The PDK used here is IHP SG13G2 with a modified .lib file: the timing, capacitance and power values were changed, while the .lef, .gds and wire RC files are unchanged. All results below are for the modified .lib, and differ from what the original PDK gives.

--- config.mk ---
export PLATFORM = ihp-sg13g2
export DESIGN_NAME = mult_fu_bp
export DESIGN_NICKNAME = d
export VERILOG_FILES = /design/src/rtl/mult_fu_bp.sv
export SDC_FILE = /design/constraint.sdc
export NUM_CORES = 2
export LEC_CHECK = 0
export ABC_AREA = 1
export ABC_CLOCK_PERIOD_IN_PS = 6200
export BUFFER_PORTS_ARGS = -buffer_cell sg13g2_buf_2
export CORE_AREA = 22 22 571 574
export CTS_CLUSTER_SIZE = 6
export DETAILED_ROUTE_END_ITERATION = 10
export DIE_AREA = 0 0 593 596
export LIB_FILES = /design/modified/sg13g2_stdcell_typ_1p20V_25C.lib
export PLACE_DENSITY = 0.51
export SLEW_MARGIN = 15
export SYNTH_ARGS = -nofsm -noshare
export SYNTH_HDL_FRONTEND = slang
export SYNTH_SLANG_ARGS = --single-unit
--- constraint.sdc ---
create_clock -name clock -period 6.2 [get_ports clock]
set_input_delay 0.31 -clock clock [delete_from_list [all_inputs] [get_ports clock]]
set_output_delay 0.31 -clock clock [all_outputs]
set_load 0.01 [all_outputs]
--- src/rtl/mult_fu_bp.sv ---
// rtl/mult_fu_bp.sv - pipelined RISC-V multiply unit with per-stage backpressure
// Shift-and-add product spread over NUM_STAGE stages; each advance retires one multiplier chunk.
module mult_fu_bp #(
    parameter int XLEN          = 32,
    parameter int NUM_STAGE     = 4,
    parameter int ROB_ADDR_BITS = 5,
    parameter int REG_ADDR_BITS = 5
) (
    input  logic                           clock,
    input  logic                           reset,
    input  logic                           squash_in,
    input  logic                           valid_in,
    output logic                           ready_out,
    input  logic [1:0]                     func_in,
    input  logic [XLEN-1:0]                rs1_value_in,
    input  logic [XLEN-1:0]                rs2_value_in,
    input  logic [ROB_ADDR_BITS-1:0]       rob_idx_in,
    input  logic [REG_ADDR_BITS-1:0]       dest_reg_in,
    output logic                           cp_valid_out,
    input  logic                           cp_ready_in,
    output logic [XLEN-1:0]                cp_value_out,
    output logic [ROB_ADDR_BITS-1:0]       cp_rob_idx_out,
    output logic [REG_ADDR_BITS-1:0]       cp_dest_reg_out,
    output logic [$clog2(NUM_STAGE+1)-1:0] inflight_cnt_out
);
    localparam int PW    = 2 * XLEN;
    localparam int CHUNK = PW / NUM_STAGE;
    localparam int CNTW  = $clog2(NUM_STAGE + 1);
    localparam logic [PW-1:0] CHUNK_MASK = {PW{1'b1}} >> (PW - CHUNK);

    localparam logic [1:0] FN_MUL    = 2'd0;
    localparam logic [1:0] FN_MULH   = 2'd1;
    localparam logic [1:0] FN_MULHU  = 2'd3;

    logic [NUM_STAGE-1:0]     valid_q;
    logic [NUM_STAGE-1:0]     valid_d;
    logic [NUM_STAGE-1:0]     adv;
    logic [1:0]               func_q   [NUM_STAGE];
    logic [ROB_ADDR_BITS-1:0] rob_q    [NUM_STAGE];
    logic [REG_ADDR_BITS-1:0] dest_q   [NUM_STAGE];
    logic [PW-1:0]            acc_q    [NUM_STAGE];
    logic [PW-1:0]            mcand_q  [NUM_STAGE];
    logic [PW-1:0]            mplier_q [NUM_STAGE];
    logic [PW-1:0]            acc_d    [NUM_STAGE];
    logic [PW-1:0]            mcand_d  [NUM_STAGE];
    logic [PW-1:0]            mplier_d [NUM_STAGE];
    logic [CNTW-1:0]          cnt_q;
    logic [CNTW-1:0]          cnt_d;
    logic                     full_run;
    logic                     accept;
    logic                     rs1_signed;
    logic                     rs2_signed;
    logic [PW-1:0]            rs1_ext;
    logic [PW-1:0]            rs2_ext;

    // Sign-extending both operands to 2*XLEN makes the modular product exact for every variant.
    assign rs1_signed = (func_in != FN_MULHU);
    assign rs2_signed = (func_in == FN_MUL) || (func_in == FN_MULH);
    assign rs1_ext    = {{XLEN{rs1_signed & rs1_value_in[XLEN-1]}}, rs1_value_in};
    assign rs2_ext    = {{XLEN{rs2_signed & rs2_value_in[XLEN-1]}}, rs2_value_in};

    function automatic logic [PW-1:0] partial(input logic [PW-1:0] acc,
                                              input logic [PW-1:0] mcand,
                                              input logic [PW-1:0] mplier);
        return acc + mcand * (mplier & CHUNK_MASK);
    endfunction

    always_comb begin
        acc_d[0]    = partial('0, rs1_ext, rs2_ext);
        mcand_d[0]  = rs1_ext << CHUNK;
        mplier_d[0] = rs2_ext >> CHUNK;
        for (int k = 1; k < NUM_STAGE; k++) begin
            acc_d[k]    = partial(acc_q[k-1], mcand_q[k-1], mplier_q[k-1]);
            mcand_d[k]  = mcand_q[k-1] << CHUNK;
            mplier_d[k] = mplier_q[k-1] >> CHUNK;
        end
    end

    // A stage may advance unless it and every stage downstream are full with complete stalled.
    always_comb begin
        full_run = 1'b1;
        adv      = '0;
        for (int k = NUM_STAGE - 1; k >= 0; k--) begin
            full_run = full_run & valid_q[k];
            adv[k]   = cp_ready_in | ~full_run;
        end
    end

    always_comb begin
        valid_d    = '0;
        accept     = valid_in & adv[0] & ~squash_in;
        valid_d[0] = adv[0] ? accept : valid_q[0];
        for (int k = 1; k < NUM_STAGE; k++) begin
            valid_d[k] = adv[k] ? valid_q[k-1] : valid_q[k];
        end
        if (squash_in) begin
            valid_d = '0;
        end
        cnt_d = '0;
        for (int k = 0; k < NUM_STAGE; k++) begin
            cnt_d = cnt_d + CNTW'(valid_d[k]);
        end
    end

    always_ff @(posedge clock) begin
        if (reset) begin
            valid_q <= '0;
            cnt_q   <= '0;
            for (int k = 0; k < NUM_STAGE; k++) begin
                func_q[k]   <= '0;
                rob_q[k]    <= '0;
                dest_q[k]   <= '0;
                acc_q[k]    <= '0;
                mcand_q[k]  <= '0;
                mplier_q[k] <= '0;
            end
        end else begin
            valid_q <= valid_d;
            cnt_q   <= cnt_d;
            if (adv[0]) begin
                func_q[0]   <= func_in;
                rob_q[0]    <= rob_idx_in;
                dest_q[0]   <= dest_reg_in;
                acc_q[0]    <= acc_d[0];
                mcand_q[0]  <= mcand_d[0];
                mplier_q[0] <= mplier_d[0];
            end
            for (int k = 1; k < NUM_STAGE; k++) begin
                if (adv[k]) begin
                    func_q[k]   <= func_q[k-1];
                    rob_q[k]    <= rob_q[k-1];
                    dest_q[k]   <= dest_q[k-1];
                    acc_q[k]    <= acc_d[k];
                    mcand_q[k]  <= mcand_d[k];
                    mplier_q[k] <= mplier_d[k];
                end
            end
        end
    end

    assign ready_out        = adv[0];
    assign cp_valid_out     = valid_q[NUM_STAGE-1];
    assign cp_value_out     = (func_q[NUM_STAGE-1] == FN_MUL) ? acc_q[NUM_STAGE-1][XLEN-1:0]
                                                              : acc_q[NUM_STAGE-1][PW-1:XLEN];
    assign cp_rob_idx_out   = rob_q[NUM_STAGE-1];
    assign cp_dest_reg_out  = dest_q[NUM_STAGE-1];
    assign inflight_cnt_out = cnt_q;

endmodule
--- ihp-sg13g2_excerpts/config.mk ---
# Excerpt of ihp-sg13g2/config.mk
# The design's config.mk overrides what is set with ?=.
export DONT_USE_CELLS += \
sg13g2_lgcp_1 \
sg13g2_sighold \
sg13g2_slgcp_1 \
sg13g2_dfrbp_2
export IO_PLACER_V ?= Metal2
export IO_PLACER_H ?= Metal3
export MIN_ROUTING_LAYER    ?= Metal2
export MAX_ROUTING_LAYER    ?= Metal5
--- ihp-sg13g2_excerpts/tech.lef ---
# Excerpt of ihp-sg13g2/lef/sg13g2_tech.lef
LAYER Metal2
  TYPE ROUTING ;
  DIRECTION VERTICAL ;
  PITCH 0.48 ;
  WIDTH 0.20 ;
END Metal2
LAYER Metal3
  TYPE ROUTING ;
  DIRECTION HORIZONTAL ;
  PITCH 0.42 ;
  WIDTH 0.20 ;
END Metal3
LAYER Metal4
  TYPE ROUTING ;
  DIRECTION VERTICAL ;
  PITCH 0.48 ;
  WIDTH 0.20 ;
END Metal4
LAYER Metal5
  TYPE ROUTING ;
  DIRECTION HORIZONTAL ;
  PITCH 0.42 ;
  WIDTH 0.20 ;
END Metal5
# Excerpt of ihp-sg13g2/lef/sg13g2_stdcell.lef
SITE CoreSite
  CLASS CORE ;
  SIZE 0.48 BY 3.78 ;
END CoreSite
--- ihp-sg13g2_excerpts/setRC.tcl ---
# Excerpt of ihp-sg13g2/setRC.tcl
# Resistance in kohm and capacitance in pF, per um of wire. Final timing uses extracted values instead.
set_layer_rc -layer Metal2 -resistance 2.53519E-03 -capacitance 1.69121E-04
set_layer_rc -layer Metal3 -resistance 1.54329E-03 -capacitance 1.82832E-04
set_layer_rc -layer Metal4 -resistance 6.31424E-04 -capacitance 1.66454E-04
set_layer_rc -layer Metal5 -resistance 6.84051E-04 -capacitance 8.57431E-05
set_wire_rc -signal -resistance 2.07259E-03 -capacitance 1.73072E-04
set_wire_rc -clock -resistance 2.48603E-03 -capacitance 1.44812E-04
--- ihp-sg13g2_excerpts/modified/cells.lib ---
/* modified .lib: these are not the original PDK's values */
/* An excerpt, not the whole library; the values are the modified ones that the flow read. Cells:
   for some kinds of gate, the type with the most total area after synthesis. It also covers part of
   the worst setup path after synthesis. Some of that path's arcs have their delay table, with only
   the index points near the path's slews and loads. Of an arc's conditions, only those that set its
   delay on the path are kept. The other tables are samples, cut to their first index points. Other
   cells, attributes and tables are omitted. */
/* /design/modified/sg13g2_stdcell_typ_1p20V_25C.lib (modified) */
library (sg13g2_stdcell_typ_1p20V_25C) {
  delay_model : table_lookup;
  capacitive_load_unit (1,pf);
  leakage_power_unit : "1pW";
  time_unit : "1ns";
  voltage_unit : "1V";
  nom_voltage : 1.2;
  power_lut_template (POWER_7x7ds1) {
    variable_1 : input_transition_time;
    variable_2 : total_output_net_capacitance;
  }
  lu_table_template (TIMING_DELAY_7x7ds1) {
    variable_1 : input_net_transition;
    variable_2 : total_output_net_capacitance;
  }
  power_lut_template (passive_POWER_7x1ds1) {
    variable_1 : input_transition_time;
  }
  cell (sg13g2_a21oi_1) {
    area : 9.072;
    cell_leakage_power : 208.348;
    pin (Y) {
      direction : "output";
      function : "!((A1*A2)+B1)";
      max_capacitance : 0.3;
    }
    pin (A1) {
      direction : "input";
      capacitance : 0.00298378;
      rise_capacitance : 0.00295606;
      fall_capacitance : 0.0030115;
    }
    pin (A2) {
      direction : "input";
      capacitance : 0.003019;
      rise_capacitance : 0.00306486;
      fall_capacitance : 0.00297313;
    }
    pin (B1) {
      direction : "input";
      capacitance : 0.00284951;
      rise_capacitance : 0.00291931;
      fall_capacitance : 0.00277971;
    }
  }
  cell (sg13g2_a21oi_2) {
    area : 14.5152;
    pin (Y) {
      direction : "output";
      function : "!((A1*A2)+B1)";
      max_capacitance : 0.6;
      timing () {
        related_pin : "A2";
        timing_sense : negative_unate;
        timing_type : combinational;
        cell_rise (TIMING_DELAY_7x7ds1) {
          index_1 ("0.0186, 0.0966, 0.174");
          index_2 ("0.001, 0.0468");
          values ( \
            "0.0571148, 0.20801", \
            "0.0879744, 0.245119", \
            "0.105879, 0.276294" \
          );
        }
      }
    }
    pin (A1) {
      direction : "input";
      capacitance : 0.00575491;
      rise_capacitance : 0.00570053;
      fall_capacitance : 0.00580928;
    }
    pin (A2) {
      direction : "input";
      capacitance : 0.00601948;
      rise_capacitance : 0.00610965;
      fall_capacitance : 0.00592931;
    }
    pin (B1) {
      direction : "input";
      capacitance : 0.00558371;
      rise_capacitance : 0.00572383;
      fall_capacitance : 0.00544357;
    }
  }
  cell (sg13g2_and2_1) {
    area : 9.072;
    cell_leakage_power : 159.628;
    pin (X) {
      direction : "output";
      function : "(A*B)";
      max_capacitance : 0.3;
      timing () {
        related_pin : "A";
        timing_sense : positive_unate;
        timing_type : combinational;
        cell_rise (TIMING_DELAY_7x7ds1) {
          index_1 ("0.0186, 0.0966, 0.174");
          index_2 ("0.001, 0.0234");
          values ( \
            "0.0709383, 0.144538", \
            "0.105381, 0.180022", \
            "0.127984, 0.203509" \
          );
        }
      }
    }
    pin (A) {
      direction : "input";
      capacitance : 0.00226288;
      rise_capacitance : 0.00226449;
      fall_capacitance : 0.00226126;
    }
    pin (B) {
      direction : "input";
      capacitance : 0.00225715;
      rise_capacitance : 0.00230465;
      fall_capacitance : 0.00220964;
    }
  }
  cell (sg13g2_buf_1) {
    area : 7.2576;
    cell_leakage_power : 172.095;
    pin (X) {
      direction : "output";
      function : "A";
      max_capacitance : 0.3;
    }
    pin (A) {
      direction : "input";
      capacitance : 0.00201442;
      rise_capacitance : 0.00204053;
      fall_capacitance : 0.0019883;
    }
  }
  cell (sg13g2_buf_8) {
    area : 23.5872;
    pin (X) {
      direction : "output";
      function : "A";
      max_capacitance : 2.4;
      timing () {
        related_pin : "A";
        timing_sense : positive_unate;
        timing_type : combinational;
        cell_rise (TIMING_DELAY_7x7ds1) {
          index_1 ("0.0186, 0.0966, 0.174");
          index_2 ("0.001, 0.1872");
          values ( \
            "0.0743076, 0.171186", \
            "0.124592, 0.223034", \
            "0.157307, 0.25836" \
          );
        }
      }
    }
    pin (A) {
      direction : "input";
      capacitance : 0.00762354;
      rise_capacitance : 0.00775088;
      fall_capacitance : 0.00749622;
    }
  }
  cell (sg13g2_dfrbpq_1) {
    area : 48.9888;
    cell_leakage_power : 495.201;
    pin (Q) {
      direction : "output";
      function : "IQ";
      max_capacitance : 0.3;
      timing () {
        related_pin : "CLK";
        timing_sense : non_unate;
        timing_type : rising_edge;
        cell_rise (TIMING_DELAY_7x7ds1) {
          index_1 ("0.0186, 0.0966");
          index_2 ("0.001, 0.0234");
          values ( \
            "0.223526, 0.316825", \
            "0.277253, 0.371374" \
          );
        }
      }
    }
    pin (CLK) {
      direction : "input";
      capacitance : 0.00265889;
      rise_capacitance : 0.00285058;
      fall_capacitance : 0.00243526;
      internal_power () {
        rise_power (passive_POWER_7x1ds1) {
          index_1 ("0.0186, 0.0966");
          values ( \
            "0.00961072, 0.00927463" \
          );
        }
      }
    }
    pin (D) {
      direction : "input";
      capacitance : 0.00136284;
      rise_capacitance : 0.00135315;
      fall_capacitance : 0.00137253;
    }
    pin (RESET_B) {
      direction : "input";
      capacitance : 0.00488319;
      rise_capacitance : 0.00489273;
      fall_capacitance : 0.00487524;
    }
    ff (IQ,IQN) {
      clear : "RESET_B'";
      clocked_on : "CLK";
      next_state : "D";
    }
  }
  cell (sg13g2_inv_1) {
    area : 5.4432;
    cell_leakage_power : 107.105;
    pin (Y) {
      direction : "output";
      function : "!(A)";
      max_capacitance : 0.3;
    }
    pin (A) {
      direction : "input";
      capacitance : 0.00223661;
      rise_capacitance : 0.00227698;
      fall_capacitance : 0.00219625;
    }
  }
  cell (sg13g2_inv_4) {
    area : 10.8864;
    pin (Y) {
      direction : "output";
      function : "!(A)";
      max_capacitance : 1.2;
      timing () {
        related_pin : "A";
        timing_sense : negative_unate;
        timing_type : combinational;
        cell_fall (TIMING_DELAY_7x7ds1) {
          index_1 ("0.0186, 0.0966, 0.174, 0.3294");
          index_2 ("0.001, 0.0936");
          values ( \
            "0.0230957, 0.102402", \
            "0.045412, 0.167101", \
            "0.0567061, 0.21531", \
            "0.0707938, 0.287486" \
          );
        }
      }
    }
    pin (A) {
      direction : "input";
      capacitance : 0.00875246;
      rise_capacitance : 0.00890939;
      fall_capacitance : 0.00859544;
    }
  }
  cell (sg13g2_mux2_1) {
    area : 18.144;
    cell_leakage_power : 268.51;
    pin (X) {
      direction : "output";
      function : "(!S*A0)+(S*A1)";
      max_capacitance : 0.3;
      timing () {
        related_pin : "A0";
        timing_sense : positive_unate;
        timing_type : combinational;
        cell_rise (TIMING_DELAY_7x7ds1) {
          index_1 ("0.0186, 0.0966");
          index_2 ("0.001, 0.0234");
          values ( \
            "0.0800954, 0.151691", \
            "0.1161, 0.188033" \
          );
        }
      }
    }
    pin (A0) {
      direction : "input";
      capacitance : 0.00228005;
      rise_capacitance : 0.00231487;
      fall_capacitance : 0.00224523;
    }
    pin (A1) {
      direction : "input";
      capacitance : 0.00236538;
      rise_capacitance : 0.00240006;
      fall_capacitance : 0.0023307;
    }
    pin (S) {
      direction : "input";
      capacitance : 0.00414125;
      rise_capacitance : 0.0041792;
      fall_capacitance : 0.0041033;
    }
  }
  cell (sg13g2_nand2_1) {
    area : 7.2576;
    cell_leakage_power : 164.116;
    pin (Y) {
      direction : "output";
      function : "!(A*B)";
      max_capacitance : 0.3;
      timing () {
        related_pin : "B";
        timing_sense : negative_unate;
        timing_type : combinational;
        cell_fall (TIMING_DELAY_7x7ds1) {
          index_1 ("0.0966, 0.174, 0.3294");
          index_2 ("0.001, 0.0234");
          values ( \
            "0.0901385, 0.249241", \
            "0.111697, 0.296502", \
            "0.139423, 0.373855" \
          );
        }
      }
    }
    pin (A) {
      direction : "input";
      capacitance : 0.00253962;
      rise_capacitance : 0.00257632;
      fall_capacitance : 0.00250291;
    }
    pin (B) {
      direction : "input";
      capacitance : 0.00262075;
      rise_capacitance : 0.00272451;
      fall_capacitance : 0.00251698;
    }
  }
  cell (sg13g2_nor2_1) {
    area : 7.2576;
    cell_leakage_power : 113.605;
    pin (Y) {
      direction : "output";
      function : "!(A+B)";
      max_capacitance : 0.3;
      internal_power () {
        related_pin : "B";
        rise_power (POWER_7x7ds1) {
          index_1 ("0.0186, 0.0966, 0.174");
          index_2 ("0.001, 0.0234, 0.039");
          values ( \
            "0.00210409, 0.00249764, 0.0025", \
            "0.00202551, 0.00225905, 0.0022925", \
            "0.00217066, 0.00223821, 0.00225615" \
          );
        }
      }
    }
    pin (A) {
      direction : "input";
      capacitance : 0.00215888;
      rise_capacitance : 0.00213865;
      fall_capacitance : 0.00217912;
    }
    pin (B) {
      direction : "input";
      capacitance : 0.00207253;
      rise_capacitance : 0.00212487;
      fall_capacitance : 0.00202019;
    }
  }
  cell (sg13g2_nor2_2) {
    area : 10.8864;
    pin (Y) {
      direction : "output";
      function : "!(A+B)";
      max_capacitance : 0.3;
      timing () {
        related_pin : "B";
        timing_sense : negative_unate;
        timing_type : combinational;
        cell_fall (TIMING_DELAY_7x7ds1) {
          index_1 ("0.0186, 0.0966, 0.174, 0.3294, 0.6408");
          index_2 ("0.001, 0.0234, 0.039");
          values ( \
            "0.022128, 0.0533236, 0.0728615", \
            "0.0432693, 0.0974958, 0.122573", \
            "0.0544116, 0.126408, 0.158484", \
            "0.0678474, 0.168396, 0.21117", \
            "0.0848617, 0.226855, 0.288185" \
          );
        }
      }
    }
    pin (A) {
      direction : "input";
      capacitance : 0.00412036;
      rise_capacitance : 0.0040879;
      fall_capacitance : 0.00415282;
    }
    pin (B) {
      direction : "input";
      capacitance : 0.00397907;
      rise_capacitance : 0.0040833;
      fall_capacitance : 0.00387483;
    }
  }
  cell (sg13g2_o21ai_1) {
    area : 9.072;
    cell_leakage_power : 188.694;
    pin (Y) {
      direction : "output";
      function : "!((A1+A2)*B1)";
      max_capacitance : 0.3;
      timing () {
        related_pin : "A1";
        timing_sense : negative_unate;
        timing_type : combinational;
        cell_rise (TIMING_DELAY_7x7ds1) {
          index_1 ("0.0186, 0.0966, 0.174");
          index_2 ("0.001, 0.0234");
          values ( \
            "0.098257, 0.328732", \
            "0.140162, 0.376367", \
            "0.167409, 0.417135" \
          );
        }
      }
    }
    pin (A1) {
      direction : "input";
      capacitance : 0.00293325;
      rise_capacitance : 0.00301384;
      fall_capacitance : 0.00285266;
    }
    pin (A2) {
      direction : "input";
      capacitance : 0.00290632;
      rise_capacitance : 0.00306896;
      fall_capacitance : 0.00274368;
    }
    pin (B1) {
      direction : "input";
      capacitance : 0.00279238;
      rise_capacitance : 0.00287067;
      fall_capacitance : 0.00271409;
    }
  }
  cell (sg13g2_or2_2) {
    area : 10.8864;
    cell_leakage_power : 326.151;
    pin (X) {
      direction : "output";
      function : "(A+B)";
      max_capacitance : 0.6;
      timing () {
        related_pin : "A";
        timing_sense : positive_unate;
        timing_type : combinational;
        cell_rise (TIMING_DELAY_7x7ds1) {
          index_1 ("0.0186, 0.0966, 0.174");
          index_2 ("0.001, 0.0468, 0.078");
          values ( \
            "0.0885479, 0.183789, 0.241849", \
            "0.143802, 0.240065, 0.298102", \
            "0.181548, 0.280661, 0.338602" \
          );
        }
      }
    }
    pin (A) {
      direction : "input";
      capacitance : 0.00164558;
      rise_capacitance : 0.00163773;
      fall_capacitance : 0.00165344;
    }
    pin (B) {
      direction : "input";
      capacitance : 0.00153003;
      rise_capacitance : 0.00156514;
      fall_capacitance : 0.00149492;
    }
  }
  cell (sg13g2_tiehi) {
    area : 7.2576;
    cell_leakage_power : 88.8411;
    pin (L_HI) {
      direction : "output";
      function : "1";
    }
  }
  cell (sg13g2_xnor2_1) {
    area : 14.5152;
    cell_leakage_power : 202.558;
    pin (Y) {
      direction : "output";
      function : "!(A^B)";
      max_capacitance : 0.3;
      timing () {
        related_pin : "B";
        timing_sense : positive_unate;
        timing_type : combinational;
        when : "A";
        cell_rise (TIMING_DELAY_7x7ds1) {
          index_1 ("0.0186, 0.0966, 0.174");
          index_2 ("0.001, 0.0234, 0.039");
          values ( \
            "0.0673912, 0.133547, 0.175927", \
            "0.0993277, 0.166975, 0.209749", \
            "0.120462, 0.188995, 0.231974" \
          );
        }
      }
      internal_power () {
        related_pin : "B";
        rise_power (POWER_7x7ds1) {
          index_1 ("0.0186, 0.0966");
          index_2 ("0.001, 0.0234, 0.039");
          values ( \
            "0.00652282, 0.00649571, 0.00634773", \
            "0.00624633, 0.0063756, 0.00634418" \
          );
        }
      }
    }
    pin (A) {
      direction : "input";
      capacitance : 0.0053407;
      rise_capacitance : 0.00537223;
      fall_capacitance : 0.00530917;
    }
    pin (B) {
      direction : "input";
      capacitance : 0.00483389;
      rise_capacitance : 0.00485413;
      fall_capacitance : 0.00481366;
    }
  }
}
# results with the modified .lib
# ---- Yosys cells after proc, flatten, opt, wreduce, memory -nomap -nowiden
# Memory sizes are Yosys's and may differ from the RTL's.
# Cells that the tools add are included.
# W data, S select, Z words.
dict set report word_totals {
  memories 6
  in_bits 81
  reg_bits 7
  ram_bits 688
  out_inout_bits 47
}
# name depth word_bits read_ports rd_clocked_by_memory_dff wr line_no
set memory_table {}
lappend memory_table {acc_q 4 64 4 0 4 41} ;# logic [PW-1:0] acc_q [NUM_STAGE];
lappend memory_table {mcand_q 4 48 3 0 4 42} ;# logic [PW-1:0] mcand_q [NUM_STAGE];
lappend memory_table {mplier_q 4 48 3 0 4 43} ;# logic [PW-1:0] mplier_q [NUM_STAGE];
lappend memory_table {dest_q 4 5 4 0 4 40} ;# logic [REG_ADDR_BITS-1:0] dest_q [NUM_STAGE];
lappend memory_table {rob_q 4 5 4 0 4 39} ;# logic [ROB_ADDR_BITS-1:0] rob_q [NUM_STAGE];
lappend memory_table {func_q 4 2 4 0 4 38} ;# logic [1:0] func_q [NUM_STAGE];
dict set report op_classes {
  n_addsub 6
  multipliers 4
  muxes 44
  n_eq_ne 2
  reduce_logical 3
  n_bitwise 40
}
# operator n
set op_table {}
lappend op_table {{$mux W48} 8}
lappend op_table {{$mux W64} 4}
lappend op_table {{$add A64 B64 Y64} 3}
lappend op_table {{$mul A64 B16 Y64} 3}
lappend op_table {{$mul A33 B17 Y50} 1}
lappend op_table {{$mux W5} 8}
lappend op_table {{$mux W32} 1}
lappend op_table {{$or A1 B1 Y1} 28}
lappend op_table {{$mux W1} 18}
lappend op_table {{$mux W2} 4}
lappend op_table {{$and A1 B1 Y1} 7}
lappend op_table {{$not A1 Y1} 5}
lappend op_table {{$logic_not A2 Y1} 2}
lappend op_table {{$mux W4} 1}
lappend op_table {{$add A2 B1 Y3} 1}
lappend op_table {{$add A3 B1 Y3} 1}
lappend op_table {{$add A1 B1 Y2} 1}
lappend op_table {{$eq A2 B1 Y1 const B} 1}
lappend op_table {{$ne A2 B2 Y1 const B} 1}
lappend op_table {{$logic_or A1 B1 Y1} 1}

# ---- Longest topological paths before layout
dict set report logic_depth {
  word_depth 12
  depth_mapped 62
  depth_no_buf 57
}

# ---- Worst setup path before layout
# OpenSTA, ideal clock, no wires.
dict set report synth_path {
  path_kind {in2reg}
  start {input rs2_value_in[3]}
  end {memory acc_q[0][46] in the netlist's numbering}
  t_arrival_ns 4.478
  cell_stages 59
  n_path_buf 5
  path_slack_ns 1.552
  path_cell_list {buf_8 -> inv_4 -> buf_8 -> nor2_1 -> xnor2_1 -> xnor2_1 -> xnor2_1 -> nand2_1 -> xnor2_1 -> xnor2_1 -> nand2b_1 -> xnor2_1 -> xnor2_1 -> xor2_1 -> nor2_2 -> inv_4 -> nor2_2 -> nor2_2 -> [23 not listed] -> nor2_2 -> nor2b_2 -> nor2_2 -> nor2b_2 -> nor2_1 -> nor2b_2 -> nor2_2 -> nor2_2 -> nor2_2 -> nor2b_2 -> nor2_2 -> nor2b_2 -> nor3_1 -> nor2_2 -> nor2_1 -> inv_4 -> a21oi_2 -> inv_1}
}
# item line_no
set synth_lines {}
lappend synth_lines {{start, declared} 16} ;# input logic [XLEN-1:0] rs2_value_in,
lappend synth_lines {{end, declared} 41}

# ---- Use of the excerpt's cells after synthesis
# cell_type n total_area_um2
set synth_cell_usage {}
lappend synth_cell_usage {xnor2_1 1742 25285.5}
lappend synth_cell_usage {dfrbpq_1 396 19399.6}
lappend synth_cell_usage {nor2_1 1936 14050.7}
lappend synth_cell_usage {a21oi_1 1122 10178.8}
lappend synth_cell_usage {inv_1 1211 6591.7}
lappend synth_cell_usage {nand2_1 399 2895.8}
lappend synth_cell_usage {buf_1 380 2757.9}
lappend synth_cell_usage {nor2_2 190 2068.4}
lappend synth_cell_usage {buf_8 66 1556.8}
lappend synth_cell_usage {o21ai_1 82 743.9}
lappend synth_cell_usage {mux2_1 33 598.8}
lappend synth_cell_usage {and2_1 44 399.2}
lappend synth_cell_usage {inv_4 28 304.8}
lappend synth_cell_usage {a21oi_2 20 290.3}
lappend synth_cell_usage {or2_2 2 21.8}
lappend synth_cell_usage {tiehi 1 7.3}
lappend synth_cell_usage {{other types (21)} 2677 32898.4}
lappend synth_cell_usage {total 10329 120049.5}

# ---- Cell delays on the worst setup path before layout
# OpenSTA, ideal clock, no wires.
dict set report synth_path_start {
  path_kind {in2reg}
  port_arrival_ns 0.3100
}
# cell_type arc edges in_slew_ns fanout load_cap_pF cell_delay_ns
set synth_path_arcs {}
lappend synth_path_arcs {buf_8 {A -> X} {rise -> rise} 0.0000 10 0.0411 0.0831}
lappend synth_path_arcs {inv_4 {A -> Y} {rise -> fall} 0.0438 1 0.0075 0.0368}
lappend synth_path_arcs {buf_8 {A -> X} {fall -> fall} 0.0233 7 0.0215 0.0964}
lappend synth_path_arcs {nor2_1 {B -> Y} {fall -> rise} 0.0316 1 0.0048 0.0699}
lappend synth_path_arcs {xnor2_1 {B -> Y} {rise -> rise} 0.0680 2 0.0078 0.1080}
lappend synth_path_arcs {xnor2_1 {B -> Y} {rise -> rise} 0.0992 2 0.0068 0.1177}
lappend synth_path_arcs {xnor2_1 {B -> Y} {rise -> rise} 0.0962 2 0.0082 0.1210}
lappend synth_path_arcs {nand2_1 {B -> Y} {rise -> fall} 0.1061 2 0.0073 0.1386}
lappend synth_path_arcs {xnor2_1 {A -> Y} {fall -> fall} 0.1001 2 0.0078 0.1360}
lappend synth_path_arcs {xnor2_1 {B -> Y} {fall -> fall} 0.0707 2 0.0068 0.1160}
lappend synth_path_arcs {nand2b_1 {A_N -> Y} {fall -> fall} 0.0626 2 0.0073 0.1632}
lappend synth_path_arcs {xnor2_1 {A -> Y} {fall -> fall} 0.0959 2 0.0078 0.1346}
lappend synth_path_arcs {{[35 not listed]} -- -- -- -- -- --}
lappend synth_path_arcs {nor2_2 {B -> Y} {fall -> rise} 0.0359 1 0.0041 0.0509}
lappend synth_path_arcs {nor2_2 {B -> Y} {rise -> fall} 0.0446 2 0.0087 0.0425}
lappend synth_path_arcs {nor2_2 {B -> Y} {fall -> rise} 0.0392 1 0.0041 0.0521}
lappend synth_path_arcs {nor2b_2 {A -> Y} {rise -> fall} 0.0446 2 0.0087 0.0419}
lappend synth_path_arcs {nor2_2 {B -> Y} {fall -> rise} 0.0360 2 0.0063 0.0586}
lappend synth_path_arcs {nor2b_2 {A -> Y} {rise -> fall} 0.0542 2 0.0040 0.0374}
lappend synth_path_arcs {nor3_1 {C -> Y} {fall -> rise} 0.0277 2 0.0098 0.1533}
lappend synth_path_arcs {nor2_2 {B -> Y} {rise -> fall} 0.1804 2 0.0050 0.0681}
lappend synth_path_arcs {nor2_1 {B -> Y} {fall -> rise} 0.0482 1 0.0089 0.1037}
lappend synth_path_arcs {inv_4 {A -> Y} {rise -> fall} 0.1072 1 0.0059 0.0537}
lappend synth_path_arcs {a21oi_2 {A2 -> Y} {fall -> rise} 0.0358 1 0.0023 0.0682}
lappend synth_path_arcs {inv_1 {A -> Y} {rise -> fall} 0.0449 1 0.0014 0.0391}
dict set report synth_path_end {
  t_arrival_ns 4.4775
  required_time_ns 6.0300
  path_slack_ns 1.5524
}

# results with the modified .lib
==> summary.md <==
| Metric | Value |
|---|---|
| Routed WL | between 200 and 300 mm |
| PwrDens | 178.7 nW/um^2 |
| Worst hold path type | in2reg |
| Gr usage total | 0.09551 |
| Top FF cell, synth | dfrbpq_1 |
| NumNets Final | 10830 |
| Yosys warns | 1 |
| Clock Path Buffers | 3 |
| Skew final | about 0.041 ns |
| First-pass GRT wire length | ~400 mm |
| Avg Cell Area, Syn | roughly 12 um^2 |
| Row cnt | around 150 |
| Final instance area | ~120000 um^2 |
| Outcome | complete, but fails checks |
| Final setup TNS | 0 ns |
| Critical path arrival | about 5.9 ns |
| Critical path fanouts, max | 8 |
| Delay-heaviest family, CP | simple AND/OR/NAND/NOR gates |
| Inst Count DP | 10640 |
| Final Setup Violations | 0 |
| CP max stage delay | about 0.41 ns |
| Crit path buffers/inverters | 7 |
| Chip width | 593 um |
| Yosys reg bits | 396 |
| Skew-Pair Late Insertion Delay | roughly 0.48 ns |
| CTS buffer count | 83 |
| Leak | about 17000 nW |
| Final Max Tran Viols | 0 |
| Fmax | 0.1785 GHz |
| RSZ-0062 raised after global routing | no |
| Critical Path RT | about 6.5 ns |
| R2R cell count | just over 50 |
| Hpwl dp | 234.7 mm |
| Starting density of the core | 0.3993 |
| CTS tree | built |
| Tightest Pin Transition | around 0.84 ns |
| I/O pin count | approximately 130 |
| Worst Path Class, Setup | reg2reg |
| Tcrit/Tclk final | 0.9036 |
| Routed via count | around 61000 |
| Final core occ | 0.4156 |
| Critical Path Stages | roughly 50 |
| Tapcells | 0 |
| Most used cell, CP | nor2_2 |
| Area after DPL | 120100 um^2 |
| Post-route ant nets | 0 |
| Die Y-Extent | about 600 um |
| DRC violation count after routing | 0 |
| H-tree levels | 4 |
| Worst R2R End | acc_q[2][63] |
| Synthesized cell area | 120100 um^2 |
| Layout area overhead | 4.078% |
| Reg2Reg Setup Slack | approximately 0.60 ns |
| Clk root buf | buf_16 |
| Share of cells above drive strength 1 | 0.05976 |
| Routability cong. | just under 0.5 |
| Critical Path End | acc_q[2][63] |
| Crit end category | register |
| Port Buffers | ~130 |
| Max-fanout violation count | 1 |
| Seq/Total Area, Yosys | 0.1616 |
| Failing checks | fanout limit |
| Max Cap Viol | 0 |
| Slowest CP cell | dfrbpq_2 |
| Cells after Synth | slightly above 10000 |
| Post-layout minimum cycle time | about 5.6 ns |
| Final Hold Viols | 0 |
| Largest net degree at the start of global routing | 17 |
| Count of cell types in the netlist | 37 |
| Initial antenna violation count | 1 |
| Remaining Overflow, GRT | 0 |
| Crit start category | register |
| Routed WL per cell | 24.76 um |
| Vias per cell | 5.662 |
| Die Area | about 350000 um^2 |
| Router iterations before antenna repair | 5 |
| CTS Sinks | approximately 400 |
| Vias in the first global route | approximately 60000 |
| Critical R2R Launch | mplier_q[0][78] |
| Peak supply drop | approximately 0.012 V |
| Clk slew on worst S/H paths | roughly 0.040 ns |
| Iter 0 DRT Violations | approximately 2600 |
| Cell Count, Final, Fillers Out | about 11000 |
| Total power | between 20 and 25 mW |
| Slew headroom | 0.6664 |
| Worst Setup SP | mplier_q[0][78] |
| Fillers | 19690 |
| Core area | between 300000 and 400000 um^2 |
-- state kept, by name (all words and copies together), names as in the netlist --
name              flops
inflight_cnt_out      3
func_q                8
rob_q                20
mplier_q             19
valid_q               4
dest_q               20
mcand_q              81
acc_q               241
-- timing repair --
item | 4_1_cts | 5_1_grt
gates resized for setup | 0 | 17
setup endpoints to repair | 0 | 7
hold buffers | 24 | 3
setup buffers | 0 | 1
hold endpoints to repair | 24 | 3
-- logic make-up after synthesis --
kind of cell,share of synthesized area
simple gates,0.2199
flops,0.1616
buf+inv,0.1192
compound gates,0.1517
mux,0.004988
xor+xnor,0.3425
other cells,0.00006046
-- power breakdown --
part           total [mW]  internal [mW]  switching, mW
sequential           4.10           3.80          0.300
combinational        15.5           6.70           8.84
clock                2.68           1.72          0.952
total                22.3           12.2           10.1
-- cell usage after synthesis, types with 9 or more instances --
cell type	n	share of area
mux2_1	33	0.0050
nor2_1	1936	0.12
nor3_2	11	0.0015
inv_2	45	0.0027
a21o_1	9	0.00095
a21oi_1	1122	0.085
nand2_1	399	0.024
nand2b_1	44	0.0033
buf_16	22	0.0083
nand2_2	19	0.0017
inv_4	28	0.0025
xor2_1	1091	0.13
o21ai_1	82	0.0062
nor2b_2	73	0.0077
nor3_1	72	0.0054
buf_8	66	0.013
a22oi_1	631	0.057
xnor2_1	1742	0.21
buf_1	380	0.023
buf_2	90	0.0068
nor2b_1	493	0.037
nor2_2	190	0.017
buf_4	56	0.0068
and2_1	44	0.0033
a21oi_2	20	0.0024
inv_1	1211	0.055
dfrbpq_1	396	0.16
-- through the flow --
stage               hold WS, ns  worst slack [ns]
floorplan                0.3926             1.552
global placement         0.4100            0.2002
detailed placement       0.4144            0.2071
global route          0.0007100          0.002671
finish                   0.1101            0.5978
CTS                   0.0005957            0.1374
-- cell usage in the layout (no fill, tap or decap), types with 19 or more instances in the layout --
master         netlist  final
nor2_1            1936   1933
xnor2_1           1742   1742
inv_1             1211   1211
a21oi_1           1122   1119
xor2_1            1091   1091
a22oi_1            631    631
nor2b_1            493    493
nand2_1            399    399
tiehi                1    396
dfrbpq_1           396    391
buf_1              380    389
nor2_2             190    193
buf_2               90    135
buf_16              22     97
o21ai_1             82     82
nor2b_2             73     73
nor3_1              72     72
inv_2               45     44
and2_1              44     44
nand2b_1            44     44
mux2_1              33     33
inv_4               28     29
dlygate4sd3_1        0     27
a21oi_2             20     23
nand2_2             19     19
-- worst min-delay path by stage --
stage / startpoint / to / cells past startpoint
2_1_floorplan: dest_q[0][19] / dest_q[0][19] / 2
3_3_place_gp: acc_q[3][28] / acc_q[3][28] / 2
3_5_place_dp: mcand_q[0][131] / mcand_q[0][131] / 2
4_1_cts: rs2_value_in[28] / mplier_q[0][12] / 3
5_1_grt: rs1_value_in[6] / mcand_q[0][6] / 3
6_report: rs2_value_in[28] / mplier_q[0][12] / 3
-- per-layer routing --
layer | share of wire | global-route usage | wire length (um)
Metal2 | 0.51 | 0.2207 | 135500
Metal3 | 0.46 | 0.1636 | 122500
Metal4 | 0.031 | 0.002784 | 8223
Metal5 | 0.00068 | 0.0002184 | 180
-- worst reg2reg max path: cells and delay by family, from the launching register on --
family,cells,stage delay (ns)
compound gates,5,0.54
buf+inv,7,0.71
xor+xnor,10,1.80
simple gates,29,1.94
flops,1,0.41
-- final cells by class --
type,instances,area (um^2),share of cell area
inverter,1291,7370,0.05897
multi-input combinational,8027,86390,0.6912
sequential,396,19410,0.1553
tie,396,2874,0.02300
antenna,1,5.443,0.00004356
clock buffer,97,4400,0.03521
timing repair buffer,553,4527,0.03622
No activity file was read; power rests on OpenSTA's default activity.
